===== src/rtl/uart_data_rx_if.sv =====
// Signal bundle between the multi-byte UART word receiver and its user.
//   uart_rx     : serial line into the receiver, idle high
//   Baud_Set    : baud select, latched by the receiver at each start edge
//   data        : last complete word
//   Rx_Done     : one-cycle pulse when data updates
//   uart_state  : high while a word is being assembled
//   frame_err   : one-cycle pulse on a bad stop bit
//   timeout_err : one-cycle pulse when the gap between bytes of a word is too long
// The master modport is the side that drives the line; slave is the receiver.
interface uart_data_rx_if #(
  parameter int unsigned DATA_WIDTH = 8
);
  logic                  uart_rx;
  logic [2:0]            Baud_Set;
  logic [DATA_WIDTH-1:0] data;
  logic                  Rx_Done;
  logic                  uart_state;
  logic                  frame_err;
  logic                  timeout_err;

  modport master (
    output uart_rx, Baud_Set,
    input  data, Rx_Done, uart_state, frame_err, timeout_err
  );

  modport slave (
    input  uart_rx, Baud_Set,
    output data, Rx_Done, uart_state, frame_err, timeout_err
  );
endinterface


===== src/rtl/uart_data_rx.sv =====
// Multi-byte UART word receiver. Deserialises 8N1 bytes from bus_io.uart_rx and assembles
// DATA_WIDTH/8 consecutive bytes into one word, presented on bus_io.data with a one-cycle
// bus_io.Rx_Done pulse. A bad stop bit or an over-long gap between bytes drops the partial
// word and the receiver resynchronises on the next start bit.
// Ports:
//   Clk    : clock, all logic on the rising edge
//   Rst_n  : asynchronous active-low reset
//   bus_io : slave side of uart_data_rx_if (line and baud select in, word and status out)
module uart_data_rx #(
  parameter int unsigned DATA_WIDTH   = 8,
  parameter bit          MSB_FIRST    = 1'b1,
  parameter int unsigned CLK_FREQ     = 50_000_000,
  parameter int unsigned TIMEOUT_BITS = 20
) (
  input  logic          Clk,
  input  logic          Rst_n,
  uart_data_rx_if.slave bus_io
);

  localparam int unsigned NumBytes = DATA_WIDTH / 8;
  localparam logic [5:0]  LastByte = 6'(NumBytes - 1);

  localparam logic [31:0] Div9600   = 32'(CLK_FREQ / 9600);
  localparam logic [31:0] Div19200  = 32'(CLK_FREQ / 19200);
  localparam logic [31:0] Div38400  = 32'(CLK_FREQ / 38400);
  localparam logic [31:0] Div57600  = 32'(CLK_FREQ / 57600);
  localparam logic [31:0] Div115200 = 32'(CLK_FREQ / 115200);

  typedef enum logic [1:0] {StIdle, StStart, StData, StStop} state_e;

  state_e                state_q, state_d;
  logic                  rx_s1_q, rx_s2_q, rx_s3_q;
  logic [2:0]            baud_q, baud_d;
  logic [31:0]           div, half, idle_limit;
  logic [31:0]           bit_cnt_q, bit_cnt_d;
  logic [2:0]            bit_idx_q, bit_idx_d;
  logic [7:0]            byte_q, byte_d;
  logic [5:0]            byte_cnt_q, byte_cnt_d;
  logic [DATA_WIDTH-1:0] word_q, word_d, word_next;
  logic [DATA_WIDTH-1:0] data_q, data_d;
  logic [31:0]           idle_cnt_q, idle_cnt_d;
  logic                  busy_q, busy_d;
  logic                  rx_done_q, rx_done_d;
  logic                  frame_err_q, frame_err_d;
  logic                  timeout_err_q, timeout_err_d;
  logic                  start_edge;

  // Divisors follow the baud latched at the start edge, so a mid-byte change is ignored.
  always_comb begin
    div = Div115200;
    case (baud_q)
      3'd0:    div = Div9600;
      3'd1:    div = Div19200;
      3'd2:    div = Div38400;
      3'd3:    div = Div57600;
      default: div = Div115200;
    endcase
    half       = div >> 1;
    idle_limit = 32'(TIMEOUT_BITS) * div;
  end

  // Shift forms also cover DATA_WIDTH == 8, where the new word is just the byte.
  if (MSB_FIRST) begin : g_msb_first
    assign word_next = (word_q << 8) | DATA_WIDTH'(byte_q);
  end else begin : g_lsb_first
    assign word_next = (word_q >> 8) | (DATA_WIDTH'(byte_q) << (DATA_WIDTH - 8));
  end

  // A start needs a synced high-to-low transition, so a line held low after a framing
  // error (break) cannot retrigger until it has returned high.
  assign start_edge = (state_q == StIdle) && rx_s3_q && !rx_s2_q;

  always_comb begin
    state_d       = state_q;
    baud_d        = baud_q;
    bit_cnt_d     = bit_cnt_q + 32'd1;
    bit_idx_d     = bit_idx_q;
    byte_d        = byte_q;
    byte_cnt_d    = byte_cnt_q;
    word_d        = word_q;
    data_d        = data_q;
    idle_cnt_d    = '0;
    busy_d        = busy_q;
    rx_done_d     = 1'b0;
    frame_err_d   = 1'b0;
    timeout_err_d = 1'b0;

    unique case (state_q)
      StIdle: begin
        bit_cnt_d = '0;
        if (start_edge) begin
          // Start edge takes priority over a simultaneous timeout expiry.
          state_d = StStart;
          baud_d  = bus_io.Baud_Set;
          if (byte_cnt_q == '0) busy_d = 1'b1;
        end else if (byte_cnt_q != '0) begin
          if (idle_cnt_q == idle_limit - 32'd1) begin
            timeout_err_d = 1'b1;
            byte_cnt_d    = '0;
            busy_d        = 1'b0;
          end else begin
            idle_cnt_d = idle_cnt_q + 32'd1;
          end
        end
      end
      StStart: begin
        if (bit_cnt_q == half - 32'd1) begin
          bit_cnt_d = '0;
          bit_idx_d = '0;
          if (!rx_s2_q) begin
            state_d = StData;
          end else begin
            // False start: only undo the busy flag this edge raised.
            state_d = StIdle;
            if (byte_cnt_q == '0) busy_d = 1'b0;
          end
        end
      end
      StData: begin
        if (bit_cnt_q == div - 32'd1) begin
          bit_cnt_d = '0;
          byte_d    = {rx_s2_q, byte_q[7:1]};
          bit_idx_d = bit_idx_q + 3'd1;
          if (bit_idx_q == 3'd7) state_d = StStop;
        end
      end
      StStop: begin
        if (bit_cnt_q == div - 32'd1) begin
          bit_cnt_d = '0;
          state_d   = StIdle;
          if (rx_s2_q) begin
            word_d = word_next;
            if (byte_cnt_q == LastByte) begin
              data_d     = word_next;
              rx_done_d  = 1'b1;
              byte_cnt_d = '0;
              busy_d     = 1'b0;
            end else begin
              byte_cnt_d = byte_cnt_q + 6'd1;
            end
          end else begin
            frame_err_d = 1'b1;
            byte_cnt_d  = '0;
            busy_d      = 1'b0;
          end
        end
      end
      default: state_d = StIdle;
    endcase
  end

  always_ff @(posedge Clk or negedge Rst_n) begin
    if (!Rst_n) begin
      rx_s1_q       <= 1'b1;
      rx_s2_q       <= 1'b1;
      rx_s3_q       <= 1'b1;
      state_q       <= StIdle;
      baud_q        <= '0;
      bit_cnt_q     <= '0;
      bit_idx_q     <= '0;
      byte_q        <= '0;
      byte_cnt_q    <= '0;
      word_q        <= '0;
      data_q        <= '0;
      idle_cnt_q    <= '0;
      busy_q        <= 1'b0;
      rx_done_q     <= 1'b0;
      frame_err_q   <= 1'b0;
      timeout_err_q <= 1'b0;
    end else begin
      rx_s1_q       <= bus_io.uart_rx;
      rx_s2_q       <= rx_s1_q;
      rx_s3_q       <= rx_s2_q;
      state_q       <= state_d;
      baud_q        <= baud_d;
      bit_cnt_q     <= bit_cnt_d;
      bit_idx_q     <= bit_idx_d;
      byte_q        <= byte_d;
      byte_cnt_q    <= byte_cnt_d;
      word_q        <= word_d;
      data_q        <= data_d;
      idle_cnt_q    <= idle_cnt_d;
      busy_q        <= busy_d;
      rx_done_q     <= rx_done_d;
      frame_err_q   <= frame_err_d;
      timeout_err_q <= timeout_err_d;
    end
  end

  assign bus_io.data        = data_q;
  assign bus_io.Rx_Done     = rx_done_q;
  assign bus_io.uart_state  = busy_q;
  assign bus_io.frame_err   = frame_err_q;
  assign bus_io.timeout_err = timeout_err_q;

endmodule


===== src/flat_wrapper.sv =====
// flat-port wrapper written by rule: the top's interface ports become plain ports
module uart_data_rx_flat 
#(
  parameter int unsigned DATA_WIDTH   = 8,
  parameter bit          MSB_FIRST    = 1'b1,
  parameter int unsigned CLK_FREQ     = 50_000_000,
  parameter int unsigned TIMEOUT_BITS = 20
)
  (Clk, Rst_n, bus_io_uart_rx, bus_io_Baud_Set, bus_io_data, bus_io_Rx_Done, bus_io_uart_state, bus_io_frame_err, bus_io_timeout_err);
  uart_data_rx_if #(.DATA_WIDTH(DATA_WIDTH)) bus_io_i ();
  input  logic Clk;
  input  logic Rst_n;
  input wire logic [$bits(bus_io_i.uart_rx)-1:0] bus_io_uart_rx;
  input wire logic [$bits(bus_io_i.Baud_Set)-1:0] bus_io_Baud_Set;
  output wire logic [$bits(bus_io_i.data)-1:0] bus_io_data;
  output wire logic [$bits(bus_io_i.Rx_Done)-1:0] bus_io_Rx_Done;
  output wire logic [$bits(bus_io_i.uart_state)-1:0] bus_io_uart_state;
  output wire logic [$bits(bus_io_i.frame_err)-1:0] bus_io_frame_err;
  output wire logic [$bits(bus_io_i.timeout_err)-1:0] bus_io_timeout_err;
  assign bus_io_i.uart_rx = bus_io_uart_rx;
  assign bus_io_i.Baud_Set = bus_io_Baud_Set;
  assign bus_io_data = bus_io_i.data;
  assign bus_io_Rx_Done = bus_io_i.Rx_Done;
  assign bus_io_uart_state = bus_io_i.uart_state;
  assign bus_io_frame_err = bus_io_i.frame_err;
  assign bus_io_timeout_err = bus_io_i.timeout_err;
  uart_data_rx #(.DATA_WIDTH(DATA_WIDTH), .MSB_FIRST(MSB_FIRST), .CLK_FREQ(CLK_FREQ), .TIMEOUT_BITS(TIMEOUT_BITS)) u_core (.Clk(Clk), .Rst_n(Rst_n), .bus_io(bus_io_i));
endmodule

===== config.mk =====
export PLATFORM = ihp-sg13g2
export DESIGN_NAME = uart_data_rx_flat
export DESIGN_NICKNAME = d
export VERILOG_FILES = /design/src/rtl/uart_data_rx_if.sv /design/src/rtl/uart_data_rx.sv /design/src/flat_wrapper.sv
export SDC_FILE = /design/constraint.sdc
export NUM_CORES = 1
export LEC_CHECK = 0
export BUFFER_PORTS_ARGS = -buffer_cell sg13g2_buf_4
export CORE_UTILIZATION = 45
export CTS_BUF_LIST = sg13g2_buf_16
export DETAILED_ROUTE_END_ITERATION = 10
export SYNTH_ARGS = -nofsm -noshare
export SYNTH_HDL_FRONTEND = slang
export SYNTH_SLANG_ARGS = --single-unit

===== constraint.sdc =====
create_clock -name Clk -period 1.69 [get_ports Clk]
set_input_delay 0 -clock Clk [delete_from_list [all_inputs] [get_ports Clk]]
set_output_delay 0 -clock Clk [all_outputs]
set_load 0.01 [all_outputs]

# Yosys cells after proc, flatten, opt, wreduce, memory -nomap -nowiden
# Cells that the tools add are included.
[totals]
register_bits = 101
inputBits = 6
output_inout_bits = 12
elab_cells = 109
[op_classes]
n_addsub = 7
mul = 1
eq_ne = 22
n_mux = 46
reduce_logical = 18
[ops]
columns = ["operator", "n"]
rows = [
  ["32-bit 2-to-1 mux", 6],
  ["32-bit == test", 3],
  ["32-bit one-hot mux with 3 select lines", 1],
  ["32-bit by 1-bit adder with 32-bit output (second input constant)", 2],
  ["32-bit by 1-bit subtractor with 32-bit output (second input constant)", 2],
  ["13-bit one-hot mux with 4 select lines", 1],
  ["6-bit 2-to-1 mux", 6],
  ["31-bit by 1-bit subtractor with 32-bit output (second input constant)", 1],
  ["1-bit 2-to-1 mux", 20],
  ["3-bit by 13-bit multiplier with 16-bit output (first input constant)", 1],
  ["2-bit 2-to-1 mux", 6],
  ["2-bit by 1-bit != test with 1-bit output (second input constant)", 6],
  ["6-bit one-hot mux with 2 select lines", 1],
  ["5-bit AND reduction", 2],
  ["2-bit one-hot mux with 4 select lines", 1],
  ["7-bit AND reduction", 1],
  ["6-bit by 1-bit adder with 6-bit output (second input constant)", 1],
  ["3-bit by 2-bit == test with 1-bit output (second input constant)", 2],
  ["6-bit logical NOT", 1],
  ["3-bit 2-to-1 mux", 2],
  ["2-bit != test (second input constant)", 3],
  ["3-bit by 2-bit != test with 1-bit output (second input constant)", 2],
  ["3-bit one-hot mux with 2 select lines", 1],
  ["6-bit nonzero test", 1],
  ["17 further kinds", 21],
]

# Logic depth before layout (Yosys ltp)
# Gate-level depths: netlist of the first run.
[logic_depth]
ltp_word = 9
ltp_mapped = 10
ltp_nobuf = 6

# Least setup slack after synthesis of the first run
# No wires, ideal clock.
[synth_path]
path_type = "reg2reg"
from = "reg u_core.bit_cnt_q[22]"
to = "reg u_core.data_q[0], in the netlist u_core.bus_io.data[0]"
setup_time_ps = 122
arrival_time_ps = 1350
required_ps = 1568
slack_ps = 219
path_stages_with_launch = 10
n_path_buf = 3
period_less_slack_ps = 1471
cell_sequence = "dfrbpq_1 buf_8 nor4_2 nand4_1 nor4_2 nand4_1 buf_4 nor4_2 buf_8 mux2_1"
[synth_via]
elab_chain_cells = 2
[synth_rtl]
columns = ["element", "line_no", "text"]
rows = [
  ["start: declaration", "uart_data_rx.sv:35", "logic [31:0] bit_cnt_q, bit_cnt_d;"],
  ["start signal: assignment", "uart_data_rx.sv:176", "bit_cnt_q <= bit_cnt_d;"],
  ["32-bit == test", "uart_data_rx.sv:128", "if (bit_cnt_q == div - 32'd1) begin"],
  ["4-bit AND reduction (no source line)", "--", ""],
  ["end signal: assignment", "uart_data_rx.sv:181", "data_q <= data_d;"],
  ["end: declaration", "uart_data_rx.sv:40", "logic [DATA_WIDTH-1:0] data_q, data_d;"],
]
# No other way between the ends.
# A chain may end at the register's enable or synchronous reset.

# Worst setup path after layout of the first run
[layout_path]
from = "reg u_core.baud_q[2]"
to = "reg u_core.bit_idx_q[1]"
[layout_via]
elab_chain_cells = 6
word_cells_on_any_way = 12
cone_classes = "add/sub (2); eq/ne (7); mux (1); reduce/logical (2)"
[layout_rtl]
columns = ["element", "line_no", "text"]
rows = [
  ["start: declaration", "uart_data_rx.sv:33", "logic [2:0] baud_q, baud_d;"],
  ["start signal: assignment", "uart_data_rx.sv:175", "baud_q <= baud_d;"],
  ["3-bit by 2-bit == test with 1-bit output, or another cell as far along", "uart_data_rx.sv:51", "case (baud_q)"],
  ["13-bit one-hot mux with 4 select lines (*)", "uart_data_rx.sv:51", ""],
  ["32-bit by 1-bit subtractor with 32-bit output or 31-bit by 1-bit subtractor with 32-bit output (tied branches)", "uart_data_rx.sv:120, uart_data_rx.sv:107", ""],
  ["32-bit == test (on tied branches)", "uart_data_rx.sv:120, uart_data_rx.sv:107", ""],
  ["2-bit by 1-bit != test with 1-bit output (no source line)", "--", ""],
  ["3-bit AND reduction (no source line) (*)", "--", ""],
  ["end signal: assignment", "uart_data_rx.sv:177", "bit_idx_q <= bit_idx_d;"],
  ["end: declaration", "uart_data_rx.sv:36", "logic [2:0] bit_idx_q, bit_idx_d;"],
]
# Every way passes the cells marked *; elsewhere a longest branch is shown, timed or not.

==> results of run 1 <==
## area by class of cell
| type | count | area share, % |
|---|---|---|
| sequential | 101 | 42.5 |
| timing repair buffer | 100 | 8.53 |
| multi-input combinational | 430 | 40.7 |
| clock inverter | 11 | 0.514 |
| inverter | 24 | 1.12 |
| clock buffer | 17 | 6.61 |
## timing repair
item / CTS / global route
resized for setup: 0 / 14
hold buffers: 4 / 0
setup buffers: 0 / 5
endpoints found under the setup margin: 0 / 36
hold endpoints to repair: 4 / 0
## kinds of logic (layout without fill, tap and decap cells)
logic type                Yosys count  count (layout)  synth area share [%]
and+or+nand+nor                   280             280                  25.7
DFF                               101             101                  47.6
buffers and inverters              75             152                  6.95
xor gates and xnor gates           65              65                  9.08
AOI/OAI and AO/OA                  62              62                  6.61
muxes                              23              23                  4.01
## worst reg2reg max path: stages, from the launching register on
cell      delay, ps
dfrbpq_1        240
buf_2           150
or2_1           130
o21ai_1          70
a221oi_1        220
buf_2           160
and4_1          220
a21oi_1         100
nor4_1          160
## registers in the layout, indices dropped and copies added, names as in the netlist
signal	flops
u_core.byte_q	8
u_core.bit_cnt_q	32
u_core.idle_cnt_q	32
u_core.byte_cnt_q	6
u_core.rx_s1_q	1
u_core.bus_io.Rx_Done	1
u_core.bus_io.frame_err	1
u_core.bus_io.data	8
u_core.state_q	2
u_core.baud_q	3
u_core.rx_s3_q	1
u_core.bus_io.uart_state	1
u_core.bus_io.timeout_err	1
u_core.bit_idx_q	3
u_core.rx_s2_q	1
## metal layers
metal / up-vias / wire length, um / track usage (%)
Metal1: 2291 / - / -
Metal2: 1958 / 8670 / 16.2
Metal3: 57 / 7240 / 10.3
Metal4: 2 / 291 / 0.103
Metal5: - / 19 / 0
## metrics by stage
stage               power (mW)  cells  instance area, sq um
floorplan                 3.96    606                 10400
global placement          4.06    646                 10700
CTS                       6.29    678                 11600
global route              6.47    683                 11700
detailed placement        4.08    646                 10700
finish                    6.26    683                 11700
## Yosys cell counts (14+ instances only)
| library cell | count |
|---|---|
| nand3_1 | 39 |
| o21ai_1 | 21 |
| xor2_1 | 35 |
| nand4_1 | 15 |
| buf_2 | 14 |
| xnor2_1 | 30 |
| inv_1 | 24 |
| mux2_1 | 23 |
| and2_1 | 14 |
| dfrbpq_1 | 101 |
| nor2_1 | 74 |
| nand2_1 | 35 |
| buf_1 | 20 |
| nor4_1 | 14 |
| and3_1 | 14 |
## worst paths after layout
check	startpoint	end	slack (ps)	cells past startpoint
min	Rst_n	u_core.bit_cnt_q[17]	140	2
min reg2reg	u_core.rx_s1_q	u_core.rx_s2_q	190	0
max in group asynchronous	Rst_n	u_core.idle_cnt_q[13]	1150	3
max reg2reg	u_core.baud_q[2]	u_core.bit_idx_q[1]	110	8
min in group Clk	u_core.rx_s1_q	u_core.rx_s2_q	190	0
max	u_core.baud_q[2]	u_core.bit_idx_q[1]	110	8
## power by group through the flow
stage,Sequential (mW),Clock [mW],Combinational [mW]
4_1_cts,3.48,2.23,0.584
5_1_grt,3.49,2.32,0.662
3_5_place_dp,3.50,0,0.574
3_3_place_gp,3.50,0,0.565
2_1_floorplan,3.43,0,0.523
6_report,3.48,2.19,0.595
==> results.yml, run 1 <==
status:
  outcome: "finished, violations left"
  violations: "fanout limit"
detailed_routing:
  vias: 4308
  drt-total-wl_um: 16200
  drt-pass1-iter-count: 4
  drcViolationCount: 0
  antenna_left: 0
  first_iter_violations: 214
  wl_per_cell_um: 23.7
  via_per_inst: 6.31
cells_and_area:
  fill_cells: 1218
  area_growth_pct: 12.1
  register_area_sq_um: 4950
  insertedDiodeCount: 0
  final_common_cell: "dfrbpq_1"
  layout_common_cells: "dfrbpq_1 (98), nor2_1 (74), buf_1 (67)"
  final_nets: 680
  multi_input_area_sq_um: 4750
  drive_gt1_share_pct: 11.3
  fin_util_pct: 52.1
setup_path:
  crit_chain: "buf_2, or2_1, o21ai_1, a221oi_1, buf_2, and4_1, a21oi_1, nor4_1"
  worstSetupPathType: "reg -> reg"
  critPathMaxStageDelay_ps: 240
  cp_slowest_cell: "dfrbpq_1"
  worst_ep_required_time_ps: 1770
  end_kind: "flop"
  path_buf_inv: 2
  crit_family: "simple AND/OR/NAND/NOR gates"
  worstPathMaxFanout: 8
  cpMostUsedCell: "buf_2"
  crit_arrival_ps: 1660
  startpoint_type: "flop"
placement:
  post-place-ws_ps: 75.3
  port_buffers: 17
  place_congestion: 0.455
  dp_hpwl_um: 12100
clocking:
  clk_pin_slew_ps: 30
  cts_buffers: 17
  clk_latency_ps: 220
  htree_levels: 4
  cts.sinks: 101
  cts_buffer_depth: 2
  cts_tree: "built"
  cts-root-buf: "buf_16"
power_and_ir_drop:
  pwr-share-clk_pct: 35.0
  power_frac_comb_pct: 9.5
  power_density_nw_per_um2: 537
  p_leak_nw: 742
  vdd_drop_max_uv: 9010
  seqPwrFrac_pct: 55.5
  sw_frac_of_total_pct: 18.4
  p_int_mw: 5.11
  switchingPower_mw: 1.15
timing:
  min_period_ps: 1580
  drv_slew: 0
  finalHoldViolations: 0
  drv_fanout: 1
  whs_ps: 140
  finalSetupViolCount: 0
  fin_skew_ps: 9.43
  fin_tns_setup_ps: 0
  fin_ws_ps: 108
  finalCritPeriodShare_pct: 93.6
  max_freq_ghz: 0.632
  worst_pin_slew_ps: 287
  slew_headroom_pct: 88.6
floorplanning:
  die_y_um: 187
  start_util_pct: 46.5
  ios: 18
  rows: 39
  die_x_um: 187
  coreArea_sq_um: 22400
  n_tap_cell: 0
  dieArea_sq_um: 35000
yosys:
  synthesis.nets: 612
  synth_top_cells_by_area: "dfrbpq_1 (48%), nor2_1 (5.2%), xor2_1 (4.9%), xnor2_1 (4.2%), mux2_1 (4.0%)"
  yosys_warnings: 1
  synth.avg_cell_area_sq_um: 17.2
  synth-seq-area-share_pct: 47.6
  ys_ff_latch: 101
  synth.largest_area_cell: "dfrbpq_1"
  yosys.cell_types.count: 37
  postSynthCellCount: 606
  dominantRegCellSynth: "dfrbpq_1"
  synth_top_area_share_pct: 47.6
  synthesis.area_sq_um: 10400
flow_run:
  drv_cap: 0
hold_path:
  hold_class: "in -> async"
grt:
  grt_first_pass_wirelength_um: 26700
  grt.total_usage_pct: 6.50
  grt_max_degree: 17
  antenna_found_initial: 0
  grt-ovfl-total: 0
  grt_pass1_vias: 4422
Note: power is estimated with default switching activity, not from simulation.
==> inputs of run 2 (changes only) <==
CELL_PAD_IN_SITES_DETAIL_PLACEMENT = 1   (was not set)
CELL_PAD_IN_SITES_GLOBAL_PLACEMENT = 2   (was not set)
CORE_UTILIZATION = 43   (was 45)
PLACE_DENSITY_LB_ADDON = 0.1   (was not set)
SETUP_SLACK_MARGIN = 0.02   (was not set)
==> results.yml, run 2 (synthesis results as in run 1) <==
floorplanning:
  start_util_pct: 44.3
  n_tap_cell: 0
  die_x_um: 190
  dieArea_sq_um: 36300
  coreArea_sq_um: 23400
  ios: 18
  rows: 40
  die_y_um: 190
power_and_ir_drop:
  power_frac_comb_pct: 10.4
  vdd_drop_max_uv: 30600
  power_density_nw_per_um2: 539
  sw_frac_of_total_pct: 19.0
  seqPwrFrac_pct: 55.0
  p_int_mw: 5.14
  pwr-share-clk_pct: 34.7
  switchingPower_mw: 1.20
  p_leak_nw: 732
clocking:
  cts.sinks: 101
  htree_levels: 4
  cts_tree: "built"
  cts_buffers: 17
  clk_latency_ps: 220
  cts-root-buf: "buf_16"
  clk_pin_slew_ps: 30
  cts_buffer_depth: 2
detailed_routing:
  route.metal3.wl_um: 8640
  route.metal4.wl_um: 235
  via_per_inst: 6.35
  drcViolationCount: 0
  drt-pass1-iter-count: 4
  vias: 4388
  wl_metal2_um: 10100
  first_iter_violations: 194
  antenna_left: 0
  drt-total-wl_um: 19000
  wl_per_cell_um: 27.4
cells_and_area:
  layout_common_cells: "dfrbpq_1 (100), nor2_1 (74), buf_1 (66)"
  final_cell_count_no_fill: 691
  drive_gt1_share_pct: 12.6
  final_nets: 688
  fin_util_pct: 50.2
  fill_cells: 1556
  insertedDiodeCount: 0
  final_common_cell: "dfrbpq_1"
  area_growth_pct: 13.3
  final_cell_area_sq_um: 11800
  largestRegisters: "u_core.bit_cnt_q (32), u_core.idle_cnt_q (32)"
timing:
  max_freq_ghz: 0.635
  worst_pin_slew_ps: 257
  finalSetupViolCount: 0
  drv_slew: 0
  fin_tns_setup_ps: 0
  min_period_ps: 1570
  slew_headroom_pct: 89.7
  finalHoldViolations: 0
  drv_fanout: 1
  finalCritPeriodShare_pct: 93.2
  rsz0062_at_grt: "yes"
  fin_skew_ps: 4.14
placement:
  port_buffers: 17
  dp_cells: 642
  postPlaceCellArea_sq_um: 10600
  dp_hpwl_um: 14200
  place_congestion: 0.459
setup_path:
  path_buf_inv: 2
  cpMostUsedCell: "buf_2"
  worst_ep_required_time_ps: 1790
  end_kind: "flop"
  crit_chain: "buf_2, nor3_1, a22oi_1, o21ai_1, buf_2, and4_2, a221oi_1, nand3b_1"
  crit_family: "simple AND/OR/NAND/NOR gates"
  worstPathMaxFanout: 7
  worstSetupPathType: "reg -> reg"
  crit_arrival_ps: 1670
  critPathMaxStageDelay_ps: 250
  startpoint_type: "flop"
  cp_slowest_cell: "and4_2"
grt:
  antenna_found_initial: 0
  grt_first_pass_wirelength_um: 30600
  grt-ovfl-total: 0
  grt_max_degree: 17
  grt_pass1_vias: 4692
  grt.total_usage_pct: 7.22
status:
  violations: "fanout limit"
  outcome: "finished, violations left"
hold_path:
  hold_class: "in -> async"
flow_run:
  drv_cap: 0
==> run 2: cell types whose count changed in the layout (fill, tap and decap cells not counted), sizes merged <==
cell and delta:
buf +8
==> run 2: through the flow <==
stage | hold WS, ps | setup WS (ps) | total power, mW
global placement | 129 | 60.1 | 4.07
global route | 125 | -5.98 | 6.56
detailed placement | 129 | 3.43 | 4.10
CTS | 107 | 46.4 | 6.33
floorplan | 50.8 | 219 | 3.96
finish | 117 | 115 | 6.34
==> run 2: final timing paths <==
path	startpoint	end	slack, ps	cells after the start
hold reg to reg	u_core.rx_s1_q	u_core.rx_s2_q	200	0
hold / removal	Rst_n	u_core.idle_cnt_q[29]	120	2
max in group asynchronous	Rst_n	u_core.bus_io.data[4]	1130	3
setup reg to reg	u_core.baud_q[2]	u_core.byte_cnt_q[4]	120	8
setup / recovery	u_core.baud_q[2]	u_core.byte_cnt_q[4]	120	8
min in group Clk	u_core.rx_s1_q	u_core.rx_s2_q	200	0
==> run 2: layer usage <==
metal   share of wire, %  GRT usage, %  vias to the layer above
Metal5                 0             0                        -
Metal4               1.2             0                        0
Metal3                46          11.9                       45
Metal2                53          17.5                     2025
Metal1                 -             -                     2318
==> run 2: layout make-up <==
cell class | instances | area (sq um) | share of cell area (%)
clock buffer | 17 | 771 | 6.55
clock inverter | 11 | 59.9 | 0.508
inverter | 24 | 131 | 1.11
multi-input combinational | 430 | 4760 | 40.4
sequential | 101 | 4950 | 42.0
timing repair buffer | 108 | 1100 | 9.37
==> run 2: timing repair <==
| item | CTS | global route |
|---|---|---|
| endpoints found under the hold margin | 4 | 0 |
| hold buffers | 4 | 0 |
| setup endpoints to repair | 11 | 47 |
| resized for setup | 1 | 20 |
| pin swaps | 1 | 10 |
| setup buffers | 0 | 17 |
==> run 2: power groups by stage <==
stage	combinational [mW]	sequential, mW	clock [mW]
after CTS	0.596	3.49	2.25
after detailed placement	0.585	3.51	0
after global routing	0.724	3.50	2.34
after floorplan	0.523	3.43	0
final	0.657	3.49	2.20
after global placement	0.567	3.51	0
==> run 2: worst reg2reg max path, delay by kind of cell (launching register included) <==
family	cells	stage delay [ps]
compound gates	3	440
flops	1	230
simple gates	3	500
buf+inv	2	290
==> inputs of run 3 (changes only) <==
CTS_BUF_LIST = not set   (was sg13g2_buf_16)
==> results.yml, run 3 (synthesis results as in run 1) <==
status:
  outcome: "finished, violations left"
  violations: "fanout limit"
setup_path:
  crit_arrival_ps: 1740
  worstPathMaxFanout: 7
  reg2reg_setup_slack_ps: 130
  r2r-end: "u_core.byte_cnt_q[4]"
  critPathLaunch: "u_core.baud_q[2]"
  reg2reg_from: "u_core.baud_q[2]"
  startpoint_type: "flop"
  end_kind: "flop"
  worst_ep_required_time_ps: 1870
  rr_worst_depth: 8
  worstSetupPathType: "reg -> reg"
detailed_routing:
  first_iter_violations: 202
  route.metal4.wl_um: 153
  antenna_left: 0
  drt-total-wl_um: 19000
  drcViolationCount: 0
  wl_per_cell_um: 27.4
  wl_metal2_um: 10200
  via_per_inst: 6.38
  vias: 4420
  drt-pass1-iter-count: 4
  highest_layer: "Metal5"
  route.metal3.wl_um: 8680
cells_and_area:
  fill_cells: 1561
  final_nets: 690
  final_cell_area_sq_um: 11800
  largestRegisters: "u_core.bit_cnt_q (32), u_core.idle_cnt_q (32)"
  final_common_cell: "dfrbpq_1"
  drive_gt1_share_pct: 12.7
  layout_common_cells: "dfrbpq_1 (99), nor2_1 (74), buf_1 (68)"
  final_cell_count_no_fill: 693
  insertedDiodeCount: 0
  fin_util_pct: 50.2
  area_growth_pct: 13.2
timing:
  min_period_ps: 1560
  drv_slew: 0
  finalCritPeriodShare_pct: 92.5
  fin_ws_ps: 127
  fin_tns_setup_ps: 0
  whs_ps: 38.7
  max_freq_ghz: 0.640
  worst_pin_slew_ps: 259
  slew_headroom_pct: 89.7
  fin_skew_ps: 5.06
  rsz0062_at_grt: "no"
  drv_fanout: 1
  finalHoldViolations: 0
  finalSetupViolCount: 0
floorplanning:
  start_util_pct: 44.3
  ios: 18
  dieArea_sq_um: 36300
  die_y_um: 190
  coreArea_sq_um: 23400
  rows: 40
  die_x_um: 190
  n_tap_cell: 0
clocking:
  htree_levels: 4
  cts_tree: "built"
  clk_latency_ps: 300
  cts_buffers: 17
  cts_buffer_depth: 2
  cts-root-buf: "buf_8"
  cts.sinks: 101
  clk_pin_slew_ps: 30
power_and_ir_drop:
  p_leak_nw: 732
  vdd_drop_max_uv: 17100
  p_total_mw: 6.31
  power_density_nw_per_um2: 536
placement:
  post-place-ws_ps: 3.43
  dp_cells: 642
  port_buffers: 17
  place_congestion: 0.459
  postPlaceCellArea_sq_um: 10600
  dp_hpwl_um: 14200
grt:
  antenna_found_initial: 0
  grt_first_pass_wirelength_um: 30600
  grt_max_degree: 17
  grt.total_usage_pct: 7.23
  grt-ovfl-total: 0
  grt_pass1_vias: 4694
hold_path:
  hold_class: "in -> async"
flow_run:
  drv_cap: 0
## run 3: cell types whose count changed in the layout (fill, tap and decap cells not counted)
| cell | previous run | this run |
|---|---|---|
| buf_1 | 66 | 68 |
| buf_16 | 17 | 16 |
| buf_8 | 8 | 9 |
| dfrbpq_1 | 100 | 99 |
| dfrbpq_2 | 1 | 2 |
## run 3: routing by layer
metal / GRT usage [%] / up-vias
Metal2: 17.5 / 2063
Metal4: 0 / 2
Metal3: 12.0 / 35
Metal1: - / 2320
Metal5: 0 / -
## run 3: area by class of cell
class	count	area [sq um]	area share (%)
clock inverter	11	59.9	0.509
clock buffer	17	749	6.37
timing repair buffer	110	1120	9.50
multi-input combinational	430	4760	40.5
sequential	101	4950	42.1
inverter	24	131	1.11
## run 3: how the worst max path moves through the flow
stage / end / slack (ps)
after global placement: u_core.bit_cnt_q[4] / 60
after global routing: u_core.byte_q[6] / 9
after CTS: u_core.bit_cnt_q[6] / 50
after floorplan: u_core.bus_io.data[0] / 220
after detailed placement: u_core.bus_io.data[1] / 3
final: u_core.byte_cnt_q[4] / 130
## run 3: critical path, cell delays in order (launching register included)
cell and delay (ps):
dfrbpq_1 230, buf_2 130, nor3_1 120, a22oi_1 120, o21ai_1 190, buf_2 160, and4_2 250, a221oi_1 120
nand3b_1 120
## run 3: timing repair
item	in CTS	in global routing
gates resized for setup	1	21
hold buffers	4	0
gates cloned	0	0
hold endpoints to repair	4	0
setup endpoints to repair	14	49
pin swaps	1	9
setup buffers	0	19
## run 3: power breakdown
group          total, mW  switching, mW  internal (mW)
clock               2.17          0.734           1.44
sequential          3.48          0.109           3.38
combinational      0.653          0.366          0.287
total               6.31           1.21           5.10
